The PDK used here is ASAP7 with modified .lib files: the timing, capacitance and power values were changed, while the .lef, .gds and wire RC files are unchanged. All results below are for the modified .lib, and differ from what the original PDK gives.

[src/rtl/divider_if.sv]
// rtl/divider_if.sv - operand/result bundle between divider control and the divider core
interface divider_if #(
    parameter int WIDTH = 32
);
    logic             divOp;
    logic [WIDTH-1:0] dividend;
    logic [WIDTH-1:0] divisor;
    logic [WIDTH-1:0] div_hi;
    logic [WIDTH-1:0] div_lo;
    logic             div_done;
    logic             div_zero;

    modport master (
        output divOp, dividend, divisor,
        input  div_hi, div_lo, div_done, div_zero
    );

    modport slave (
        input  divOp, dividend, divisor,
        output div_hi, div_lo, div_done, div_zero
    );
endinterface

[src/rtl/divider.sv]
// rtl/divider.sv - signed restoring divider with MIPS DIV semantics (one bit per clock)
module divider #(
    parameter int WIDTH = 32
) (
    input  logic       clk,
    input  logic       reset,
    divider_if.slave   bus
);
    localparam int CW = $clog2(WIDTH) + 1;
    localparam logic [CW-1:0] LAST_STEP = CW'(WIDTH - 1);

    localparam logic [1:0] S_IDLE = 2'd0;
    localparam logic [1:0] S_RUN  = 2'd1;
    localparam logic [1:0] S_FIX  = 2'd2;
    localparam logic [1:0] S_DONE = 2'd3;

    logic [1:0]       state_q,  state_d;
    logic [CW-1:0]    cnt_q,    cnt_d;
    logic [WIDTH:0]   rem_q,    rem_d;
    logic [WIDTH-1:0] quo_q,    quo_d;
    logic [WIDTH-1:0] dvs_q,    dvs_d;
    logic             sign_n_q, sign_n_d;
    logic             sign_d_q, sign_d_d;
    logic [WIDTH-1:0] hi_q,     hi_d;
    logic [WIDTH-1:0] lo_q,     lo_d;
    logic             done_q,   done_d;
    logic             zero_q,   zero_d;

    logic [WIDTH-1:0] mag_n;
    logic [WIDTH-1:0] mag_d;
    logic [WIDTH:0]   shifted;

    // Unary minus of the most negative value yields the same bit pattern,
    // which read as unsigned is exactly its magnitude.
    assign mag_n   = bus.dividend[WIDTH-1] ? -bus.dividend : bus.dividend;
    assign mag_d   = bus.divisor[WIDTH-1]  ? -bus.divisor  : bus.divisor;
    assign shifted = {rem_q[WIDTH-1:0], quo_q[WIDTH-1]};

    always_comb begin
        state_d  = state_q;
        cnt_d    = cnt_q;
        rem_d    = rem_q;
        quo_d    = quo_q;
        dvs_d    = dvs_q;
        sign_n_d = sign_n_q;
        sign_d_d = sign_d_q;
        hi_d     = hi_q;
        lo_d     = lo_q;
        done_d   = done_q;
        zero_d   = zero_q;

        if (!bus.divOp) begin
            state_d = S_IDLE;
            cnt_d   = '0;
            hi_d    = '0;
            lo_d    = '0;
            done_d  = 1'b0;
            zero_d  = 1'b0;
        end else begin
            case (state_q)
                S_IDLE: begin
                    dvs_d    = mag_d;
                    quo_d    = mag_n;
                    rem_d    = '0;
                    cnt_d    = '0;
                    sign_n_d = bus.dividend[WIDTH-1];
                    sign_d_d = bus.divisor[WIDTH-1];
                    if (bus.divisor == '0) begin
                        state_d = S_DONE;
                        zero_d  = 1'b1;
                        done_d  = 1'b1;
                        hi_d    = '0;
                        lo_d    = '0;
                    end else begin
                        state_d = S_RUN;
                    end
                end
                S_RUN: begin
                    if (shifted >= {1'b0, dvs_q}) begin
                        rem_d = shifted - {1'b0, dvs_q};
                        quo_d = {quo_q[WIDTH-2:0], 1'b1};
                    end else begin
                        rem_d = shifted;
                        quo_d = {quo_q[WIDTH-2:0], 1'b0};
                    end
                    cnt_d = cnt_q + CW'(1);
                    if (cnt_q == LAST_STEP) begin
                        state_d = S_FIX;
                    end
                end
                S_FIX: begin
                    lo_d    = (sign_n_q ^ sign_d_q) ? -quo_q : quo_q;
                    hi_d    = sign_n_q ? -rem_q[WIDTH-1:0] : rem_q[WIDTH-1:0];
                    done_d  = 1'b1;
                    state_d = S_DONE;
                end
                default: begin
                    state_d = S_DONE;
                end
            endcase
        end
    end

    always_ff @(posedge clk or posedge reset) begin
        if (reset) begin
            state_q  <= S_IDLE;
            cnt_q    <= '0;
            rem_q    <= '0;
            quo_q    <= '0;
            dvs_q    <= '0;
            sign_n_q <= 1'b0;
            sign_d_q <= 1'b0;
            hi_q     <= '0;
            lo_q     <= '0;
            done_q   <= 1'b0;
            zero_q   <= 1'b0;
        end else begin
            state_q  <= state_d;
            cnt_q    <= cnt_d;
            rem_q    <= rem_d;
            quo_q    <= quo_d;
            dvs_q    <= dvs_d;
            sign_n_q <= sign_n_d;
            sign_d_q <= sign_d_d;
            hi_q     <= hi_d;
            lo_q     <= lo_d;
            done_q   <= done_d;
            zero_q   <= zero_d;
        end
    end

    assign bus.div_hi   = hi_q;
    assign bus.div_lo   = lo_q;
    assign bus.div_done = done_q;
    assign bus.div_zero = zero_q;
endmodule

[src/flat_wrapper.sv]
// flat-port wrapper written by rule: the top's interface ports become plain ports
module divider_flat 
#(
    parameter int WIDTH = 32
)
  (clk, reset, bus_divOp, bus_dividend, bus_divisor, bus_div_hi, bus_div_lo, bus_div_done, bus_div_zero);
  divider_if #(.WIDTH(WIDTH)) bus_i ();
  input  logic clk;
  input  logic reset;
  input wire logic [$bits(bus_i.divOp)-1:0] bus_divOp;
  input wire logic [$bits(bus_i.dividend)-1:0] bus_dividend;
  input wire logic [$bits(bus_i.divisor)-1:0] bus_divisor;
  output wire logic [$bits(bus_i.div_hi)-1:0] bus_div_hi;
  output wire logic [$bits(bus_i.div_lo)-1:0] bus_div_lo;
  output wire logic [$bits(bus_i.div_done)-1:0] bus_div_done;
  output wire logic [$bits(bus_i.div_zero)-1:0] bus_div_zero;
  assign bus_i.divOp = bus_divOp;
  assign bus_i.dividend = bus_dividend;
  assign bus_i.divisor = bus_divisor;
  assign bus_div_hi = bus_i.div_hi;
  assign bus_div_lo = bus_i.div_lo;
  assign bus_div_done = bus_i.div_done;
  assign bus_div_zero = bus_i.div_zero;
  divider #(.WIDTH(WIDTH)) u_core (.clk(clk), .reset(reset), .bus(bus_i));
endmodule
[config.mk]
export PLATFORM = asap7
export DESIGN_NAME = divider_flat
export DESIGN_NICKNAME = d
export VERILOG_FILES = /design/src/rtl/divider_if.sv /design/src/rtl/divider.sv /design/src/flat_wrapper.sv
export SDC_FILE = /design/constraint.sdc
export NUM_CORES = 1
export LEC_CHECK = 0
export BC_NLDM_LIB_FILES = /design/modified/asap7sc7p5t_AO_RVT_FF_nldm_211120.lib /design/modified/asap7sc7p5t_INVBUF_RVT_FF_nldm_220122.lib /design/modified/asap7sc7p5t_OA_RVT_FF_nldm_211120.lib /design/modified/asap7sc7p5t_SIMPLE_RVT_FF_nldm_211120.lib /design/modified/asap7sc7p5t_SEQ_RVT_FF_nldm_220123.lib
export BUFFER_PORTS_ARGS = -buffer_cell BUFx2_ASAP7_75t_R
export CORE_MARGIN = 1
export CORE_UTILIZATION = 60
export CORNER = BC
export DETAILED_ROUTE_END_ITERATION = 16
export HOLD_SLACK_MARGIN = 6.0
export PLACE_DENSITY_LB_ADDON = 0.05
export SYNTH_ARGS = -nofsm -noshare
export SYNTH_HDL_FRONTEND = slang
export SYNTH_SLANG_ARGS = --single-unit
export TNS_END_PERCENT = 5
[constraint.sdc]
# times in ps, capacitances in fF
create_clock -name clk -period 450 [get_ports clk]
set_input_delay 112.5 -clock clk [delete_from_list [all_inputs] [get_ports clk]]
set_output_delay 112.5 -clock clk [all_outputs]
set_load 1 [all_outputs]
[asap7_excerpts/config.mk]
# Some lines of asap7/config.mk
# The design's config.mk overrides what is set with ?=.
export DONT_USE_CELLS          = *x1p*_ASAP7* *xp*_ASAP7*
export DONT_USE_CELLS          += SDF* ICG*
export IO_PLACER_H             ?= M4
export IO_PLACER_V             ?= M5
export PLACE_DENSITY ?= 0.60
export MIN_ROUTING_LAYER       ?= M2
export MIN_CLK_ROUTING_LAYER   ?= M4
export MAX_ROUTING_LAYER       ?= M7
[asap7_excerpts/tech.lef]
# Some lines of asap7/lef/asap7_tech_1x_201209.lef
LAYER M2
  TYPE ROUTING ;
  DIRECTION HORIZONTAL ;
  WIDTH 0.018 ;
  PITCH 0.045 0.036 ;
END M2
LAYER M3
  TYPE ROUTING ;
  DIRECTION VERTICAL ;
  PITCH 0.036 ;
  WIDTH 0.018 ;
END M3
LAYER M4
  TYPE ROUTING ;
  DIRECTION HORIZONTAL ;
  PITCH 0.048 ;
  WIDTH 0.024 ;
END M4
LAYER M5
  TYPE ROUTING ;
  DIRECTION VERTICAL ;
  PITCH 0.048 ;
  WIDTH 0.024 ;
END M5
LAYER M6
  TYPE ROUTING ;
  DIRECTION HORIZONTAL ;
  PITCH 0.064 ;
  WIDTH 0.032 ;
END M6
LAYER M7
  TYPE ROUTING ;
  DIRECTION VERTICAL ;
  PITCH 0.064 ;
  WIDTH 0.032 ;
  TYPE ROUTING ;
  DIRECTION VERTICAL ;
END M7
# Some lines of asap7/lef/asap7sc7p5t_28_R_1x_220121a.lef
SITE asap7sc7p5t
  CLASS CORE ;
  SIZE 0.054 BY 0.270 ;
END asap7sc7p5t
[asap7_excerpts/setRC.tcl]
# Some lines of asap7/setRC.tcl
# kohm/um and fF/um, for estimates until the routed wires are extracted.
set_layer_rc -layer M2 -resistance 4.62311E-02 -capacitance 1.84542E-01
set_layer_rc -layer M3 -resistance 3.63251E-02 -capacitance 1.53955E-01
set_layer_rc -layer M4 -resistance 2.03083E-02 -capacitance 1.89434E-01
set_layer_rc -layer M5 -resistance 1.93005E-02 -capacitance 1.71593E-01
set_layer_rc -layer M6 -resistance 1.18619E-02 -capacitance 1.76146E-01
set_layer_rc -layer M7 -resistance 1.25311E-02 -capacitance 1.47030E-01
set_wire_rc -signal -resistance 3.23151E-02 -capacitance 1.73323E-01
set_wire_rc -clock -resistance 5.13971E-02 -capacitance 1.44549E-01
[asap7_excerpts/modified/cells.lib]
/* modified .lib: these are not the original PDK's values */
/* An excerpt, not the whole library; the values are the modified ones that the flow read. It holds,
   for a selection of cell families, the type with the most instances after synthesis of run 1. It
   also covers part of the worst setup path after layout of run 1. Some of that path's arcs have
   their delay table, with only the index points near the path's slews and loads. Where several
   tables fit an arc's edges, the slowest sets its delay; tables that set no delay on this path are
   left out. Further tables are examples, with their first few index points only. Units and nominal
   conditions, the same in each file, are given once. Other cells, attributes and tables are
   omitted. */
/* /design/modified/asap7sc7p5t_AO_RVT_FF_nldm_211120.lib (modified) */
library (asap7sc7p5t_AO_RVT_FF_nldm_211120) {
  delay_model : table_lookup;
  capacitive_load_unit (1,ff);
  leakage_power_unit : "1pW";
  time_unit : "1ps";
  voltage_unit : "1V";
  nom_voltage : 0.77;
  lu_table_template (delay_template_7x7_x1) {
    variable_1 : input_net_transition;
    variable_2 : total_output_net_capacitance;
  }
  power_lut_template (power_template_7x7_x1) {
    variable_1 : input_transition_time;
    variable_2 : total_output_net_capacitance;
  }
  cell (AO21x1_ASAP7_75t_R) {
    area : 0.08748;
    leakage_power () {
      value : 91.8569;
    }
    pin (Y) {
      direction : output;
      function : "(A1 * A2) + (B)";
      internal_power () {
        related_pin : "B";
        when : "(!A1 * !A2)";
        rise_power (power_template_7x7_x1) {
          index_1 ("5, 10, 20");
          index_2 ("0.72, 1.44, 2.88");
          values ( \
            "0.125809, 0.131727, 0.13686", \
            "0.119768, 0.124638, 0.129951", \
            "0.116231, 0.120646, 0.126256" \
          );
        }
      }
    }
    pin (A1) {
      direction : input;
      capacitance : 0.626208;
    }
    pin (A2) {
      direction : input;
      capacitance : 0.640515;
    }
    pin (B) {
      direction : input;
      capacitance : 0.640808;
    }
  }
  cell (AO33x2_ASAP7_75t_R) {
    area : 0.1458;
    pin (Y) {
      direction : output;
      function : "(A1 * A2 * A3) + (B1 * B2 * B3)";
      timing () {
        related_pin : "A3";
        timing_sense : positive_unate;
        timing_type : combinational;
        when : "(A1 * A2 * B1 * B2 * !B3)";
        cell_fall (delay_template_7x7_x1) {
          index_1 ("10, 20, 40");
          index_2 ("1.44, 2.88");
          values ( \
            "32.0668, 35.1361", \
            "34.486, 37.5573", \
            "39.1842, 42.2623" \
          );
        }
      }
    }
    pin (A1) {
      direction : input;
      capacitance : 0.551311;
    }
    pin (A2) {
      direction : input;
      capacitance : 0.486285;
    }
    pin (A3) {
      direction : input;
      capacitance : 0.520036;
    }
    pin (B1) {
      direction : input;
      capacitance : 0.585155;
    }
    pin (B2) {
      direction : input;
      capacitance : 0.526303;
    }
    pin (B3) {
      direction : input;
      capacitance : 0.547899;
    }
  }
}
/* /design/modified/asap7sc7p5t_INVBUF_RVT_FF_nldm_220122.lib (modified) */
library (asap7sc7p5t_INVBUF_RVT_FF_nldm_211120) {
  lu_table_template (delay_template_7x7_x1) {
    variable_1 : input_net_transition;
    variable_2 : total_output_net_capacitance;
  }
  cell (BUFx2_ASAP7_75t_R) {
    area : 0.0729;
    leakage_power () {
      value : 64.3642;
    }
    pin (Y) {
      direction : output;
      function : "A";
      timing () {
        related_pin : "A";
        timing_sense : positive_unate;
        timing_type : combinational;
        cell_fall (delay_template_7x7_x1) {
          index_1 ("5, 10");
          index_2 ("1.44, 2.88");
          values ( \
            "8.03706, 9.3633", \
            "9.0198, 10.3471" \
          );
        }
      }
    }
    pin (A) {
      direction : input;
      capacitance : 0.421241;
    }
  }
  cell (INVx1_ASAP7_75t_R) {
    area : 0.04374;
    leakage_power () {
      value : 22.8313;
    }
    pin (Y) {
      direction : output;
      function : "!A";
      timing () {
        related_pin : "A";
        timing_sense : negative_unate;
        timing_type : combinational;
        cell_rise (delay_template_7x7_x1) {
          index_1 ("5, 10, 20");
          index_2 ("0.72, 1.44, 2.88");
          values ( \
            "4.53029, 6.25288, 9.62597", \
            "5.8195, 7.71972, 11.0776", \
            "7.64398, 10.168, 14.1454" \
          );
        }
      }
    }
    pin (A) {
      direction : input;
      capacitance : 0.642693;
    }
  }
}
/* /design/modified/asap7sc7p5t_OA_RVT_FF_nldm_211120.lib (modified) */
library (asap7sc7p5t_OA_RVT_FF_nldm_211120) {
  lu_table_template (delay_template_7x7_x1) {
    variable_1 : input_net_transition;
    variable_2 : total_output_net_capacitance;
  }
  cell (OA21x2_ASAP7_75t_R) {
    area : 0.10206;
    leakage_power () {
      value : 97.0823;
    }
    pin (Y) {
      direction : output;
      function : "(A1 * B) + (A2 * B)";
    }
    pin (A1) {
      direction : input;
      capacitance : 0.476135;
    }
    pin (A2) {
      direction : input;
      capacitance : 0.499337;
    }
    pin (B) {
      direction : input;
      capacitance : 0.489967;
    }
  }
  cell (OAI21x1_ASAP7_75t_R) {
    area : 0.11664;
    pin (Y) {
      direction : output;
      function : "(!A1 * !A2) + (!B)";
      timing () {
        related_pin : "A2";
        timing_sense : negative_unate;
        timing_type : combinational;
        cell_fall (delay_template_7x7_x1) {
          index_1 ("5, 10, 20, 40");
          index_2 ("1.44, 2.88");
          values ( \
            "8.00655, 11.0625", \
            "9.05402, 12.1261", \
            "10.6619, 14.0344", \
            "12.9968, 16.9876" \
          );
        }
      }
    }
    pin (A1) {
      direction : input;
      capacitance : 0.954192;
    }
    pin (A2) {
      direction : input;
      capacitance : 0.830768;
    }
    pin (B) {
      direction : input;
      capacitance : 1.06175;
    }
  }
}
/* /design/modified/asap7sc7p5t_SIMPLE_RVT_FF_nldm_211120.lib (modified) */
library (asap7sc7p5t_SIMPLE_RVT_FF_nldm_250407) {
  lu_table_template (delay_template_7x7) {
    variable_1 : input_net_transition;
    variable_2 : total_output_net_capacitance;
  }
  power_lut_template (power_template_7x7) {
    variable_1 : input_transition_time;
    variable_2 : total_output_net_capacitance;
  }
  cell (AND2x2_ASAP7_75t_R) {
    area : 0.08748;
    cell_leakage_power : 108.754;
    leakage_power () {
      value : 108.754;
    }
    pin (Y) {
      direction : output;
      function : "(A * B)";
      timing () {
        related_pin : "A";
        timing_sense : positive_unate;
        timing_type : combinational;
        cell_rise (delay_template_7x7) {
          index_1 ("5, 10, 20");
          index_2 ("1.44, 2.88");
          values ( \
            "15.686, 18.3719", \
            "16.733, 19.4163", \
            "18.6015, 21.2991" \
          );
        }
      }
    }
    pin (A) {
      direction : input;
      capacitance : 0.412835;
    }
    pin (B) {
      direction : input;
      capacitance : 0.421218;
    }
  }
  cell (MAJx2_ASAP7_75t_R) {
    area : 0.13122;
    cell_leakage_power : 150.917;
    leakage_power () {
      value : 150.917;
    }
    pin (Y) {
      direction : output;
      function : "(A * B) + (A * C) + (B * C)";
      timing () {
        related_pin : "A";
        timing_sense : positive_unate;
        timing_type : combinational;
        cell_rise (delay_template_7x7) {
          index_1 ("5, 10");
          index_2 ("1.44, 2.88");
          values ( \
            "14.7363, 17.0162", \
            "16.0171, 18.2934" \
          );
        }
      }
    }
    pin (A) {
      direction : input;
      capacitance : 0.66669;
    }
    pin (B) {
      direction : input;
      capacitance : 1.26321;
    }
    pin (C) {
      direction : input;
      capacitance : 1.08783;
    }
  }
  cell (NAND2x1_ASAP7_75t_R) {
    area : 0.08748;
    cell_leakage_power : 54.7671;
    leakage_power () {
      value : 54.7671;
    }
    pin (Y) {
      direction : output;
      function : "(!A) + (!B)";
      timing () {
        related_pin : "A";
        timing_sense : negative_unate;
        timing_type : combinational;
        cell_rise (delay_template_7x7) {
          index_1 ("5, 10, 20");
          index_2 ("0.72, 1.44, 2.88");
          values ( \
            "5.81621, 7.3179, 10.237", \
            "7.04549, 8.55615, 11.4951", \
            "9.22072, 11.0182, 14.073" \
          );
        }
      }
    }
    pin (A) {
      direction : input;
      capacitance : 0.841604;
    }
    pin (B) {
      direction : input;
      capacitance : 0.842829;
    }
  }
  cell (NOR2x1_ASAP7_75t_R) {
    area : 0.08748;
    cell_leakage_power : 33.4872;
    leakage_power () {
      value : 33.4872;
    }
    pin (Y) {
      direction : output;
      function : "(!A * !B)";
      timing () {
        related_pin : "A";
        timing_sense : negative_unate;
        timing_type : combinational;
        cell_rise (delay_template_7x7) {
          index_1 ("20, 40");
          index_2 ("2.88, 5.76");
          values ( \
            "12.1587, 17.7705", \
            "14.781, 21.1702" \
          );
        }
      }
    }
    pin (A) {
      direction : input;
      capacitance : 0.882446;
    }
    pin (B) {
      direction : input;
      capacitance : 0.894394;
    }
  }
  cell (OR3x1_ASAP7_75t_R) {
    area : 0.08748;
    cell_leakage_power : 68.4383;
    leakage_power () {
      value : 68.4383;
    }
    pin (Y) {
      direction : output;
      function : "(A) + (B) + (C)";
    }
    pin (A) {
      direction : input;
      capacitance : 0.496808;
    }
    pin (B) {
      direction : input;
      capacitance : 0.466022;
    }
    pin (C) {
      direction : input;
      capacitance : 0.491164;
    }
  }
  cell (OR4x1_ASAP7_75t_R) {
    area : 0.10206;
    pin (Y) {
      direction : output;
      function : "(A) + (B) + (C) + (D)";
      timing () {
        related_pin : "D";
        timing_sense : positive_unate;
        timing_type : combinational;
        cell_fall (delay_template_7x7) {
          index_1 ("20, 40");
          index_2 ("0.72, 1.44, 2.88");
          values ( \
            "29.4453, 32.5018, 37.4857", \
            "31.9645, 35.0859, 40.1417" \
          );
        }
      }
    }
    pin (A) {
      direction : input;
      capacitance : 0.499267;
    }
    pin (B) {
      direction : input;
      capacitance : 0.46637;
    }
    pin (C) {
      direction : input;
      capacitance : 0.465374;
    }
    pin (D) {
      direction : input;
      capacitance : 0.479137;
    }
  }
  cell (TIEHIx1_ASAP7_75t_R) {
    area : 0.04374;
    cell_leakage_power : 0.864846;
    leakage_power () {
      value : 0.864846;
    }
    pin (H) {
      direction : output;
      function : "1";
    }
  }
  cell (XNOR2x2_ASAP7_75t_R) {
    area : 0.16038;
    cell_leakage_power : 151.278;
    leakage_power () {
      value : 151.278;
    }
    pin (Y) {
      direction : output;
      function : "(A * B) + (!A * !B)";
      timing () {
        related_pin : "A";
        timing_sense : non_unate;
        timing_type : combinational;
        cell_rise (delay_template_7x7) {
          index_1 ("5, 10, 20");
          index_2 ("1.44, 2.88, 5.76");
          values ( \
            "23.6382, 26.2231, 30.8638", \
            "24.9554, 27.5464, 32.1824", \
            "27.2607, 29.8484, 34.4964" \
          );
        }
      }
      internal_power () {
        related_pin : "B";
        rise_power (power_template_7x7) {
          index_1 ("5, 10, 20");
          index_2 ("1.44, 2.88, 5.76");
          values ( \
            "1.03782, 1.0542, 1.0681", \
            "1.02791, 1.0433, 1.05805", \
            "1.0219, 1.0376, 1.05249" \
          );
        }
      }
    }
    pin (A) {
      direction : input;
      capacitance : 0.822502;
    }
    pin (B) {
      direction : input;
      capacitance : 0.770898;
    }
  }
}
/* /design/modified/asap7sc7p5t_SEQ_RVT_FF_nldm_220123.lib (modified) */
library (asap7sc7p5t_SEQ_RVT_FF_nldm_220123) {
  lu_table_template (delay_template_7x7) {
    variable_1 : input_net_transition;
    variable_2 : total_output_net_capacitance;
  }
  power_lut_template (passive_power_template_7x1) {
    variable_1 : input_transition_time;
  }
  cell (DFFASRHQNx1_ASAP7_75t_R) {
    area : 0.37908;
    leakage_power () {
      value : 139.19;
    }
    pin (QN) {
      direction : output;
      function : "IQN";
      timing () {
        related_pin : "CLK";
        timing_sense : non_unate;
        timing_type : rising_edge;
        cell_rise (delay_template_7x7) {
          index_1 ("5, 10");
          index_2 ("0.72, 1.44, 2.88");
          values ( \
            "35.8356, 39.2615, 44.9162", \
            "37.3052, 40.741, 46.3984" \
          );
        }
      }
    }
    pin (CLK) {
      direction : input;
      capacitance : 0.503152;
      internal_power () {
        when : "(!D * !RESETN * !SETN * !QN)";
        rise_power (passive_power_template_7x1) {
          index_1 ("5, 10, 20");
          values ( \
            "0.24753, 0.243948, 0.240479" \
          );
        }
      }
    }
    pin (D) {
      direction : input;
      capacitance : 0.623429;
    }
    pin (RESETN) {
      direction : input;
      capacitance : 0.802909;
    }
    pin (SETN) {
      direction : input;
      capacitance : 1.16446;
    }
    ff (IQN,IQNN) {
      clear : "!SETN";
      clocked_on : "CLK";
      next_state : "!D";
      preset : "!RESETN";
    }
  }
}
Results with the modified .lib:
== Word-level counts from Yosys, hierarchy flattened ==
Cells that the tools add are included.
Storage, ports and cells
  flip-flop bits (word level): 172
  output and inout port bits: 66
Operators by class
  $add $sub $neg: 6
  order comparisons: 1
  eq/ne operators: 9
  mux-type cells: 24
  bitwise gates (word level): 1
  reduce and logical (&&, ||, !) cells: 7
Operator list (count)
  2-to-1 mux 32 bit: 8
  one-hot mux 32 bit (2 select lines): 4
  negation 32 bit: 4
  >= comparator 33 x 32 -> 1 bit: 1
  zero test 32 bit: 1
  subtractor 32 bit: 1
  one-hot mux 6 bit (2 select lines): 1
  AND reduction 2 bit: 4
  adder 6 x 1 -> 6 bit, second input constant: 1
  == test 6 x 5 -> 1 bit, second input constant: 1
  2-to-1 mux 2 bit: 3
  2-to-1 mux 6 bit: 1
  != test 3 x 1 -> 1 bit, second input constant: 2
  != test 3 x 2 -> 1 bit, second input constant: 2
  2-to-1 mux 1 bit: 5
  != test 2 x 1 -> 1 bit, second input constant: 2
  one-hot mux 2 bit (2 select lines): 1
  == test 2 x 1 -> 1 bit, second input constant: 1
  == test 2 bit, second input constant: 1
  zero test 2 bit: 1
  one-hot mux 1 bit (2 select lines): 1
  nonzero test 2 bit: 1
  XOR 1 bit: 1

== Longest topological paths before layout ==
Gate-level depths: netlist of run 1.
  depth in word-level cells: 4
  depth in mapped cells: 13
  depth with buffers taken out: 12

== Worst setup path before layout of run 1 ==
No wires, ideal clock.
  path type: in2reg
  from: in bus_dividend[4]
  to: reg u_core.quo_q[31]
  setup time: 14.6 ps
  arrival: 401.9 ps
  required time: 435.4 ps
  slack: 33.5 ps
  cell stages on the path: 9
  path buffers: 0
  path through: OR5x1 -> OR5x1 -> OR4x2 -> OR5x1 -> OR3x1 -> OR3x2 -> OR5x1 -> OA211x2 -> AOI21x1
On the way
  cells in the longest elaborated chain, start to end: 3
RTL lines
  start, declared: line flat_wrapper.sv:11  | input wire logic [$bits(bus_i.dividend)-1:0] bus_dividend;
  negation 32 bit: line divider.sv:35  | assign mag_n = bus.dividend[WIDTH-1] ? -bus.dividend : bus.dividend;
  2-to-1 mux 32 bit: line divider.sv:35
  one-hot mux 32 bit (2 select lines): line divider.sv:60  | case (state_q)
  end signal, assigned: line divider.sv:121  | quo_q <= quo_d;
  end, declared: line divider.sv:20  | logic [WIDTH-1:0] quo_q, quo_d;
Every way passes these cells.
A chain may end at the register's enable or synchronous reset.

== Final worst setup path of run 1 ==
  from: in bus_divisor[4]
  to: reg u_core.hi_q[0], in the netlist u_core.bus.div_hi[0]
On the way
  cells in the longest elaborated chain, start to end: 3
RTL lines
  start, declared: line flat_wrapper.sv:12  | input wire logic [$bits(bus_i.divisor)-1:0] bus_divisor;
  zero test 32 bit: line divider.sv:68  | if (bus.divisor == '0) begin
  != test 3 x 2 -> 1 bit (no line)
  AND reduction 2 bit (no line)
  end signal, assigned: line divider.sv:125  | hi_q <= hi_d;
  end, declared: line divider.sv:24  | logic [WIDTH-1:0] hi_q, hi_d;
Every way passes these cells.

== Use of the excerpt's cells after synthesis of run 1 ==
Instances and area
  DFFASRHQNx1: count 172, total area 65.202 µm²
  XNOR2x2: count 142, total area 22.774 µm²
  INVx1: count 138, total area 6.036 µm²
  AO21x1: count 106, total area 9.273 µm²
  BUFx2: count 105, total area 7.654 µm²
  AND2x2: count 83, total area 7.261 µm²
  NAND2x1: count 78, total area 6.823 µm²
  OA21x2: count 73, total area 7.450 µm²
  AO33x2: count 52, total area 7.582 µm²
  OR3x1: count 34, total area 2.974 µm²
  OAI21x1: count 33, total area 3.849 µm²
  NOR2x1: count 27, total area 2.362 µm²
  MAJx2: count 18, total area 2.362 µm²
  OR4x1: count 10, total area 1.021 µm²
  TIEHIx1: count 1, total area 0.044 µm²
  other types (27): count 311, total area 38.841 µm²
  total: count 1383, total area 191.508 µm²

== Slew, load and delay along the final worst setup path of run 1 ==
Loads are pin plus wire capacitance. Wire resistance can move a delay away from a plain table lookup.
Start of the path
  path type: in2reg
  input arrival: 112.5 ps
Arc by arc
  BUFx2: pins A to Y, transitions fall to fall, input wire delay 0.0 ps, slew at the input 0.1 ps, load 1.51 fF, arc delay 7.1 ps
  OR5x1: pins E to Y, transitions fall to fall, input wire delay 0.1 ps, slew at the input 4.4 ps, load 3.37 fF, arc delay 43.5 ps
  OR5x1: pins D to Y, transitions fall to fall, input wire delay 0.3 ps, slew at the input 27.4 ps, load 2.80 fF, arc delay 45.1 ps
  OR4x1: pins D to Y, transitions fall to fall, input wire delay 0.4 ps, slew at the input 24.2 ps, load 1.39 fF, arc delay 32.8 ps
  OR2x2: pins B to Y, transitions fall to fall, input wire delay 0.1 ps, slew at the input 14.3 ps, load 4.19 fF, arc delay 24.6 ps
  OR5x1: pins C to Y, transitions fall to fall, input wire delay 0.4 ps, slew at the input 16.3 ps, load 3.13 fF, arc delay 43.1 ps
  OR3x1: pins B to Y, transitions fall to fall, input wire delay 0.5 ps, slew at the input 26.1 ps, load 2.96 fF, arc delay 32.4 ps
  NOR2x1: pins A to Y, transitions fall to rise, input wire delay 0.2 ps, slew at the input 21.3 ps, load 3.37 fF, arc delay 12.9 ps
  OAI21x1: pins A2 to Y, transitions rise to fall, input wire delay 1.0 ps, slew at the input 19.0 ps, load 2.24 fF, arc delay 12.3 ps
  BUFx3: pins A to Y, transitions fall to fall, input wire delay 0.1 ps, slew at the input 28.5 ps, load 22.02 fF, arc delay 18.3 ps
  AO33x2: pins A3 to Y, transitions fall to fall, input wire delay 7.5 ps, slew at the input 34.9 ps, load 0.80 fF, arc delay 36.6 ps
At the end point
  arrival: 431.9 ps
  required time: 475.5 ps
  slack: 43.7 ps

Results with the modified .lib:
==> impl_metrics.yaml, run 1 <==
clock_tree:
  numCtsBuffers: 17
  cts_tree: "built"
  ctsHoldBuffers: 0
  cts.sinks: 172
  ctsResizeCount: 0
  path_clk_slew_ps: 8
  cts-root-buf: "BUFx4"
  clockBufferDepth: 2
  worst_skew_pair.late_latency_ps: 35
  cts_setup_buffers: 0
  cts_max_level: 4
yosys:
  ys_ff_latch: 172
  yosysMostFrequentCell: "DFFASRHQNx1"
  ys_seq_area_share_pct: 34.0
  yosys_most_used_dff: "DFFASRHQNx1"
  yosys_warnings: 1
  synth_cell_types: 42
  ys_top_cells_by_count: "172 x DFFASRHQNx1, 142 x XNOR2x2, 138 x INVx1, 106 x AO21x1, 105 x BUFx2"
  async_flop_share_pct: 100
  synth.avg_cell_area_sq_um: 0.138
  ys_top_cells_by_area: "DFFASRHQNx1 34%, XNOR2x2 12%, AO21x1 4.8%"
  syn-instance-count: 1383
  netlist_area_sq_um: 192
  synthDominantCellAreaShare_pct: 34.0
  synth_top_area_cell: "DFFASRHQNx1"
setup_path:
  end_kind: "flop"
  startpoint_type: "primary input"
  cp_num_buf_inv: 2
  worstPathArrival_ps: 432
  r2r_setup_slack_ps: 85
  crit_top_cell: "OR5x1"
  required_ps: 476
  slowest_delay_ps: 45
  ff2ff_path_depth: 11
  crit_cells: 11
  path_delay_family: "simple AND/OR/NAND/NOR gates"
  slowest_stage: "OR5x1"
  path_max_fanout: 30
  crit_type: "in -> reg"
  path_cells: "BUFx2, OR5x1, OR5x1, OR4x1, OR2x2, OR5x1, OR3x1, NOR2x1, OAI21x1, BUFx3, AO33x2"
worst_hold_path:
  holdCritPathClass: "reg -> reg"
  hold_depth: 1
timing:
  fin_crit_ps: 406
  skew_ps: 3.78
  rsz0062_at_grt: "no"
  setup_slack_ps: 43.7
  fmax_mhz: 2460
  worst_pin_slew_ps: 184
  setup_violations: 0
  maxSlewViolCount: 0
  hold_violations: 0
  fin_crit_sh_pct: 90.3
  relSlewSlack_pct: 42.4
  tns_ps: 0
die:
  die_x_microns: 19.9
  die_h_microns: 19.9
  rows: 65
  dieArea_sq_um: 395
  initial_core_util_pct: 61.2
  coreArea_sq_um: 313
  boundaryPins: 133
power_and_ir_drop:
  finalPower_mw: 1.21
  power.density_mw_per_mm2: 5710
  p_sw_uw: 457
  swShare_pct: 37.6
  irDropWorstVdd_mv: 2.43
  seq_power_share_pct: 30.2
  power.leakage_nw: 116
  pwr-share-clk_pct: 35.8
  p_comb_share_pct: 34.0
  p_int_uw: 758
placed_design:
  dp_hpwl_mm: 2.89
  gp_congestion: 0.602
  portBuffers: 132
  preCtsSetupSlack_ps: 14.6
  place_area_sq_um: 207
grt:
  grt_usage_pct: 11.6
  grt_overflow: 0
  grt_pass1_wl_mm: 5.98
  grt_pass1_vias: 12200
  grt_max_degree: 67
route:
  vias: 13800
  drt_pass1_iterations: 4
  routed_wl_mm: 3.77
  final_antenna_net_count: 0
  vias_per_cell: 7.80
  drt_iter0_drc: 424
  routedWlPerCell_microns: 2.13
  drc_errors: 0
cells_and_area:
  drive_gt1_share_pct: 40.4
  final_nets: 1690
  final_cell_area_sq_um: 213
  area_delta_synth_final_pct: 11.1
  diodes: 0
flow_run:
  drv_cap: 0
outcome:
  status: "finished, final reports clean"
-- stage by stage --
step / utilization [%] / hold slack [ps] / std cells
after detailed placement: 66.1 / 36.9 / 1733
after global placement: 66.1 / 36.6 / 1733
after CTS: 68.0 / 37.0 / 1765
after floorplan: - / 35.3 / 1554
final: 68.0 / 36.8 / 1765
after global routing: 68.0 / 38.4 / 1765
-- cell type report --
type | instances | area, sq um
multi-input cells | 967 | 113
fillers | 1757 | 99.9
inverters | 138 | 6.07
tie cells | 172 | 7.52
clock buffers | 25 | 5.41
flip-flops and latches | 172 | 65.2
clock inverters | 7 | 0.583
repair buffers | 154 | 11.7
well taps | 130 | 3.79
-- path summary, 6_finish.rpt --
path	startpoint	end
worst max-delay path	bus_divisor[4]	u_core.bus.div_hi[0]
worst min-delay path	u_core.bus.div_lo[25]	u_core.bus.div_lo[25]
worst max register to register	u_core.rem_q[24]	u_core.rem_q[31]
worst min register to register	u_core.bus.div_lo[25]	u_core.bus.div_lo[25]
max in group asynchronous	reset	u_core.rem_q[26]
min in group asynchronous	reset	u_core.quo_q[26]
-- worst register-to-register path, stage by stage, from the launching register on --
cell and delay (ps):
DFFASRHQNx1 57, XNOR2x2 33, AND4x1 34, AND4x1 28, AND4x1 25, OR3x1 15, AO221x1 17, OR2x2 40
INVx1 42, BUFx3 21, OR3x1 24, AO32x1 21
-- cell usage in the layout (no fill, tap or decap), types with 14 or more instances in the layout --
cell / instances
AO22x1: 19
MAJx2: 18
TIEHIx1: 172
AO32x1: 31
AO221x1: 19
AND3x1: 43
NOR2x1: 27
OR2x2: 29
AND4x1: 27
NAND2x1: 78
DFFASRHQNx1: 172
OR3x1: 34
XNOR2x2: 142
BUFx3: 23
XOR2x2: 38
OA21x2: 73
AND2x2: 83
OA211x2: 22
AOI21x1: 14
BUFx10: 16
AO33x2: 52
BUFx2: 132
OAI21x1: 33
INVx1: 137
AO21x1: 106
-- routing by layer --
metal | GRT usage (%) | up-vias | wire [microns]
M1 | - | 5188 | -
M2 | 27.9 | 7684 | 1390
M3 | 24.1 | 821 | 1890
M4 | 2.64 | 78 | 403
M5 | 2.15 | 0 | 78
M6 | 0 | 0 | 0
M7 | 0 | - | 0
-- cell families (layout without fill, tap and decap cells) --
| group | after synthesis | in the layout | synth area share, % |
|---|---|---|---|
| xor gates and xnor gates | 181 | 181 | 15.2 |
| DFF | 172 | 172 | 34.0 |
| other | 1 | 172 | 0.0228 |
| AOI/OAI and AO/OA | 401 | 401 | 24.4 |
| and+or+nand+nor | 366 | 366 | 17.9 |
| adders and majority gates | 19 | 19 | 1.34 |
| buffers and inverters | 243 | 324 | 7.15 |
-- registers in the layout, indices dropped and copies added, names as in the netlist, 2 cells and up --
register and cells:
u_core.bus.div_lo 32, u_core.rem_q 32, u_core.quo_q 32, u_core.bus.div_hi 32, u_core.cnt_q 6, u_core.state_q 2
u_core.dvs_q 32
-- power by group through the flow --
stage          Clock [mW]  Combinational [mW]  Sequential [mW]
5_1_grt             0.454               0.433            0.370
4_1_cts             0.438               0.412            0.366
3_5_place_dp            0               0.411            0.370
6_report            0.435               0.413            0.366
2_1_floorplan           0               0.388            0.351
3_3_place_gp            0               0.408            0.369
Power figures use the tool's default switching activity.
==> run 2: changes to the inputs <==
--- a/config.mk
+++ b/config.mk
@@ -8,11 +8,12 @@
 export BC_NLDM_LIB_FILES = /design/modified/asap7sc7p5t_AO_RVT_FF_nldm_211120.lib /design/modified/asap7sc7p5t_INVBUF_RVT_FF_nldm_220122.lib /design/modified/asap7sc7p5t_OA_RVT_FF_nldm_211120.lib /design/modified/asap7sc7p5t_SIMPLE_RVT_FF_nldm_211120.lib /design/modified/asap7sc7p5t_SEQ_RVT_FF_nldm_220123.lib
 export BUFFER_PORTS_ARGS = -buffer_cell BUFx2_ASAP7_75t_R
 export CORE_MARGIN = 1
-export CORE_UTILIZATION = 60
+export CORE_UTILIZATION = 61
 export CORNER = BC
 export DETAILED_ROUTE_END_ITERATION = 16
 export HOLD_SLACK_MARGIN = 6.0
 export PLACE_DENSITY_LB_ADDON = 0.05
+export SKIP_CTS_REPAIR_TIMING = 1
 export SYNTH_ARGS = -nofsm -noshare
 export SYNTH_HDL_FRONTEND = slang
 export SYNTH_SLANG_ARGS = --single-unit
Results with the modified .lib:
==> impl_metrics.yaml, run 2 (synthesized netlist as in run 1, its figures left out) <==
clock_tree:
  cts_tree: "built"
  cts.sinks: 172
  worst_skew_pair.late_latency_ps: 35
  clockBufferDepth: 2
  numCtsBuffers: 17
  path_clk_slew_ps: 8
  cts-root-buf: "BUFx4"
  cts_max_level: 4
grt:
  grt_overflow: 0
  grt_pass1_wl_mm: 6.08
  grt_max_degree: 73
  grt_usage_pct: 11.9
  grt_pass1_vias: 12300
worst_hold_path:
  holdCritPathClass: "reg -> reg"
  whs_endpoint: "u_core.bus.div_lo[21]"
  hold_depth: 1
  min_from: "u_core.bus.div_lo[21]"
timing:
  worst_pin_slew_ps: 197
  fmax_mhz: 2510
  rsz0062_at_grt: "no"
  skew_ps: 3.46
  fin_crit_ps: 399
  maxSlewViolCount: 0
  fin_crit_sh_pct: 88.6
  hold_violations: 0
  tns_ps: 0
  setup_violations: 0
  relSlewSlack_pct: 38.3
route:
  vias_per_cell: 7.86
  routedWlPerCell_microns: 2.17
  drt_pass1_iterations: 4
  final_antenna_net_count: 0
  drt_iter0_drc: 398
  drc_errors: 0
  vias: 13900
  routed_wl_mm: 3.82
die:
  initial_core_util_pct: 61.8
  coreArea_sq_um: 310
  boundaryPins: 133
  die_h_microns: 19.7
  rows: 65
  die_x_microns: 19.7
  dieArea_sq_um: 389
power_and_ir_drop:
  irDropWorstVdd_mv: 2.08
  power.leakage_nw: 116
  power.density_mw_per_mm2: 5610
setup_path:
  path_delay_family: "simple AND/OR/NAND/NOR gates"
  slowest_delay_ps: 43
  crit_type: "in -> reg"
  cp_num_buf_inv: 3
  path_cells: "BUFx2, OR5x1, OR5x1, OR4x1, OR2x2, OR5x1, OR3x1, NOR2x1, OAI21x1, BUFx3, NAND2x1, BUFx3, OAI22x1"
  end_kind: "flop"
  r2r_setup_slack_ps: 82
  required_ps: 473
  rr_endpoint: "u_core.bus.div_hi[28]"
  slowest_stage: "OR5x1"
  startpoint_type: "primary input"
  ff2ff_path_depth: 10
  crit_top_cell: "OR5x1"
  worstPathArrival_ps: 422
  path_max_fanout: 14
  rr_startpoint: "u_core.rem_q[1]"
placed_design:
  gp_congestion: 0.590
  dp_cells: 1732
  portBuffers: 132
  dp_hpwl_mm: 2.89
flow_run:
  drv_cap: 0
cells_and_area:
  fin_util_pct: 68.5
  drive_gt1_share_pct: 40.4
  stdcell_count: 1764
  area_delta_synth_final_pct: 10.8
  final_nets: 1689
  fillers: 1749
  diodes: 0
  layout_common_cells: "172 x DFFASRHQNx1, 172 x TIEHIx1, 142 x XNOR2x2, 137 x INVx1, 132 x BUFx2"
outcome:
  status: "finished, final reports clean"
## run 2: cell types whose count changed in the layout (fill, tap and decap cells not counted)
cell | before | now
INVx4 | 3 | 6
INVx6 | 0 | 2
BUFx3 | 23 | 19
BUFx6f | 2 | 3
INVx2 | 2 | 1
BUFx24 | 3 | 1
## run 2: power breakdown
part | total [mW] | switching (mW) | leakage, nW | internal (mW)
clock network | 0.410 | 0.226 | 3.65 | 0.184
logic | 0.414 | 0.195 | 98.6 | 0.220
registers | 0.366 | 0.0498 | 13.5 | 0.316
total | 1.19 | 0.470 | 116 | 0.720
## run 2: per-stage QoR
step	power (mW)	cell area (sq um)	hold WS [ps]	setup slack, ps
finish	1.19	212	36.9	51.3
global route	1.23	212	38.0	41.2
CTS	1.19	212	36.9	52.7
detailed placement	0.782	207	37.0	19.6
global placement	0.778	207	36.5	21.6
floorplan	0.738	199	35.3	33.5
## run 2: layer usage
metal	track usage, %	wire length [microns]
M2	28.4	1410
M3	24.5	1900
M4	2.76	418
M5	2.51	93
M6	0	0
M7	0	0
## run 2: cell type report
cell class              count  area, sq um  share of cell area (%)
tie cells                 172         7.52                    3.55
repair buffers            153         11.6                    5.48
clock inverters            11         1.02                   0.481
inverters                 138         6.07                    2.86
clock buffers              21         4.36                    2.05
well taps                 130         3.79                    1.79
flip-flops and latches    172         65.2                    30.7
multi-input cells         967          113                    53.1
## run 2: worst max path at each step
stage,start,to,cells past startpoint
detailed placement,bus_divisor[3],u_core.bus.div_hi[26],13
global route,bus_divisor[4],u_core.bus.div_hi[26],13
finish,bus_divisor[3],u_core.bus.div_hi[26],13
global placement,bus_divisor[3],u_core.bus.div_hi[29],13
CTS,bus_divisor[3],u_core.bus.div_hi[26],13
floorplan,bus_dividend[4],u_core.quo_q[31],9
==> run 3: changes to the inputs <==
--- a/config.mk
+++ b/config.mk
@@ -11,8 +11,10 @@
 export CORE_UTILIZATION = 61
 export CORNER = BC
 export DETAILED_ROUTE_END_ITERATION = 16
+export GPL_ROUTABILITY_DRIVEN = 0
 export HOLD_SLACK_MARGIN = 6.0
 export PLACE_DENSITY_LB_ADDON = 0.05
+export RECOVER_POWER = 100
 export SKIP_CTS_REPAIR_TIMING = 1
 export SYNTH_ARGS = -nofsm -noshare
 export SYNTH_HDL_FRONTEND = slang
Results with the modified .lib:
==> impl_metrics.yaml, run 3 (synthesized netlist as in run 1, its figures left out) <==
outcome:
  status: "finished, violations left"
  violations: "max-capacitance violations, max-slew violations"
clock_tree:
  cts-root-buf: "BUFx4"
  cts.sinks: 172
  numCtsBuffers: 17
  cts_max_level: 4
  worst_skew_pair.late_latency_ps: 35
  path_clk_slew_ps: 8
  cts_tree: "built"
  clockBufferDepth: 2
power_and_ir_drop:
  power.density_mw_per_mm2: 5620
  finalPower_mw: 1.19
  pwr-share-clk_pct: 34.4
  power.leakage_nw: 115
  swShare_pct: 39.5
  p_sw_uw: 470
  p_int_uw: 719
  seq_power_share_pct: 30.8
  p_comb_share_pct: 34.8
  irDropWorstVdd_mv: 2.08
placed_design:
  portBuffers: 132
  dp_hpwl_mm: 2.89
  preCtsSetupSlack_ps: 19.6
route:
  routedWlPerCell_microns: 2.17
  drt_iter0_drc: 401
  drt_pass1_iterations: 4
  drc_errors: 0
  vias: 13900
  routed_wl_mm: 3.82
  vias_per_cell: 7.89
  final_antenna_net_count: 0
flow_run:
  drv_cap: 1
setup_path:
  startpoint_type: "primary input"
  path_max_fanout: 40
  required_ps: 476
  crit_type: "in -> reg"
  end_kind: "flop"
  worstPathArrival_ps: 433
cells_and_area:
  area_delta_synth_final_pct: 10.6
  diodes: 0
  fillers: 1753
  drive_gt1_share_pct: 40.3
  final_nets: 1689
  fin_util_pct: 68.3
  layout_common_cells: "172 x DFFASRHQNx1, 172 x TIEHIx1, 148 x BUFx2, 142 x XNOR2x2, 138 x INVx1"
die:
  coreArea_sq_um: 310
  die_x_microns: 19.7
  die_h_microns: 19.7
  initial_core_util_pct: 61.8
  dieArea_sq_um: 389
  boundaryPins: 133
  rows: 65
timing:
  setup_slack_ps: 43.5
  fin_crit_ps: 406
  fmax_mhz: 2460
  rsz0062_at_grt: "no"
  maxSlewViolCount: 73
  fin_crit_sh_pct: 90.3
  tns_ps: 0
  worst_pin_slew_ps: 434
  setup_violations: 0
  relSlewSlack_pct: -35.7
  skew_ps: 3.37
  hold_violations: 0
worst_hold_path:
  holdCritPathClass: "reg -> reg"
grt:
  grt_usage_pct: 11.9
  grt_max_degree: 73
  grt_overflow: 0
  grt_pass1_wl_mm: 6.08
  grt_pass1_vias: 12300
[run 3: worst paths after layout]
check | end | slack (ps) | cells after the start | from
max | u_core.bus.div_lo[22] | 44 | 11 | bus_divisor[3]
min | u_core.bus.div_lo[21] | 37 | 1 | u_core.bus.div_lo[21]
max reg2reg | u_core.bus.div_hi[28] | 82 | 10 | u_core.rem_q[1]
min reg2reg | u_core.bus.div_lo[21] | 37 | 1 | u_core.bus.div_lo[21]
max in group asynchronous | u_core.quo_q[10] | 157 | 3 | reset
min in group asynchronous | u_core.bus.div_lo[27] | 162 | 2 | reset
[run 3: layout make-up]
class                           instances  area [sq um]  area share, %
Tap cell                              130          3.79           1.79
Clock buffer                           21          4.36           2.06
Tie cell                              172          7.52           3.55
Inverter                              138          6.04           2.85
Multi-Input combinational cell        967           113           53.2
Timing Repair Buffer                  153          11.2           5.30
Clock inverter                         11          1.02          0.482
Sequential cell                       172          65.2           30.8
[run 3: critical path, stage by stage]
cell and delay (ps):
BUFx2 7, OR5x1 35, OR5x1 43, OR4x1 33, OR2x2 25, OR5x1 43
OR3x1 32, NOR2x1 13, OAI21x1 9, BUFx2 25, AO33x2 41
[run 3: per-layer routing]
metal | part of all wire [%] | routed length, microns | vias to the layer above | global-route usage [%]
M1 | - | - | 5187 | -
M2 | 37 | 1420 | 7784 | 28.4
M3 | 50 | 1900 | 847 | 24.5
M4 | 11 | 406 | 93 | 2.76
M5 | 2.4 | 90 | 2 | 2.51
M6 | 0.026 | 1 | 0 | 0
M7 | 0 | 0 | - | 0
[run 3: power by group through the flow]
stage | registers [mW] | clock network (mW) | logic (mW)
3_5_place_dp | 0.370 | 0 | 0.412
6_report | 0.366 | 0.410 | 0.414
4_1_cts | 0.366 | 0.413 | 0.413
2_1_floorplan | 0.351 | 0 | 0.388
5_1_grt | 0.370 | 0.428 | 0.434
3_3_place_gp | 0.370 | 0 | 0.408
[run 3: metrics by stage]
stage | cell area (sq um) | hold slack, ps | instances
after floorplan | 199 | 35.3 | 1554
after global placement | 207 | 36.5 | 1732
after detailed placement | 207 | 37.0 | 1732
after CTS | 212 | 36.9 | 1764
after global routing | 212 | 38.0 | 1764
final | 212 | 36.8 | 1764
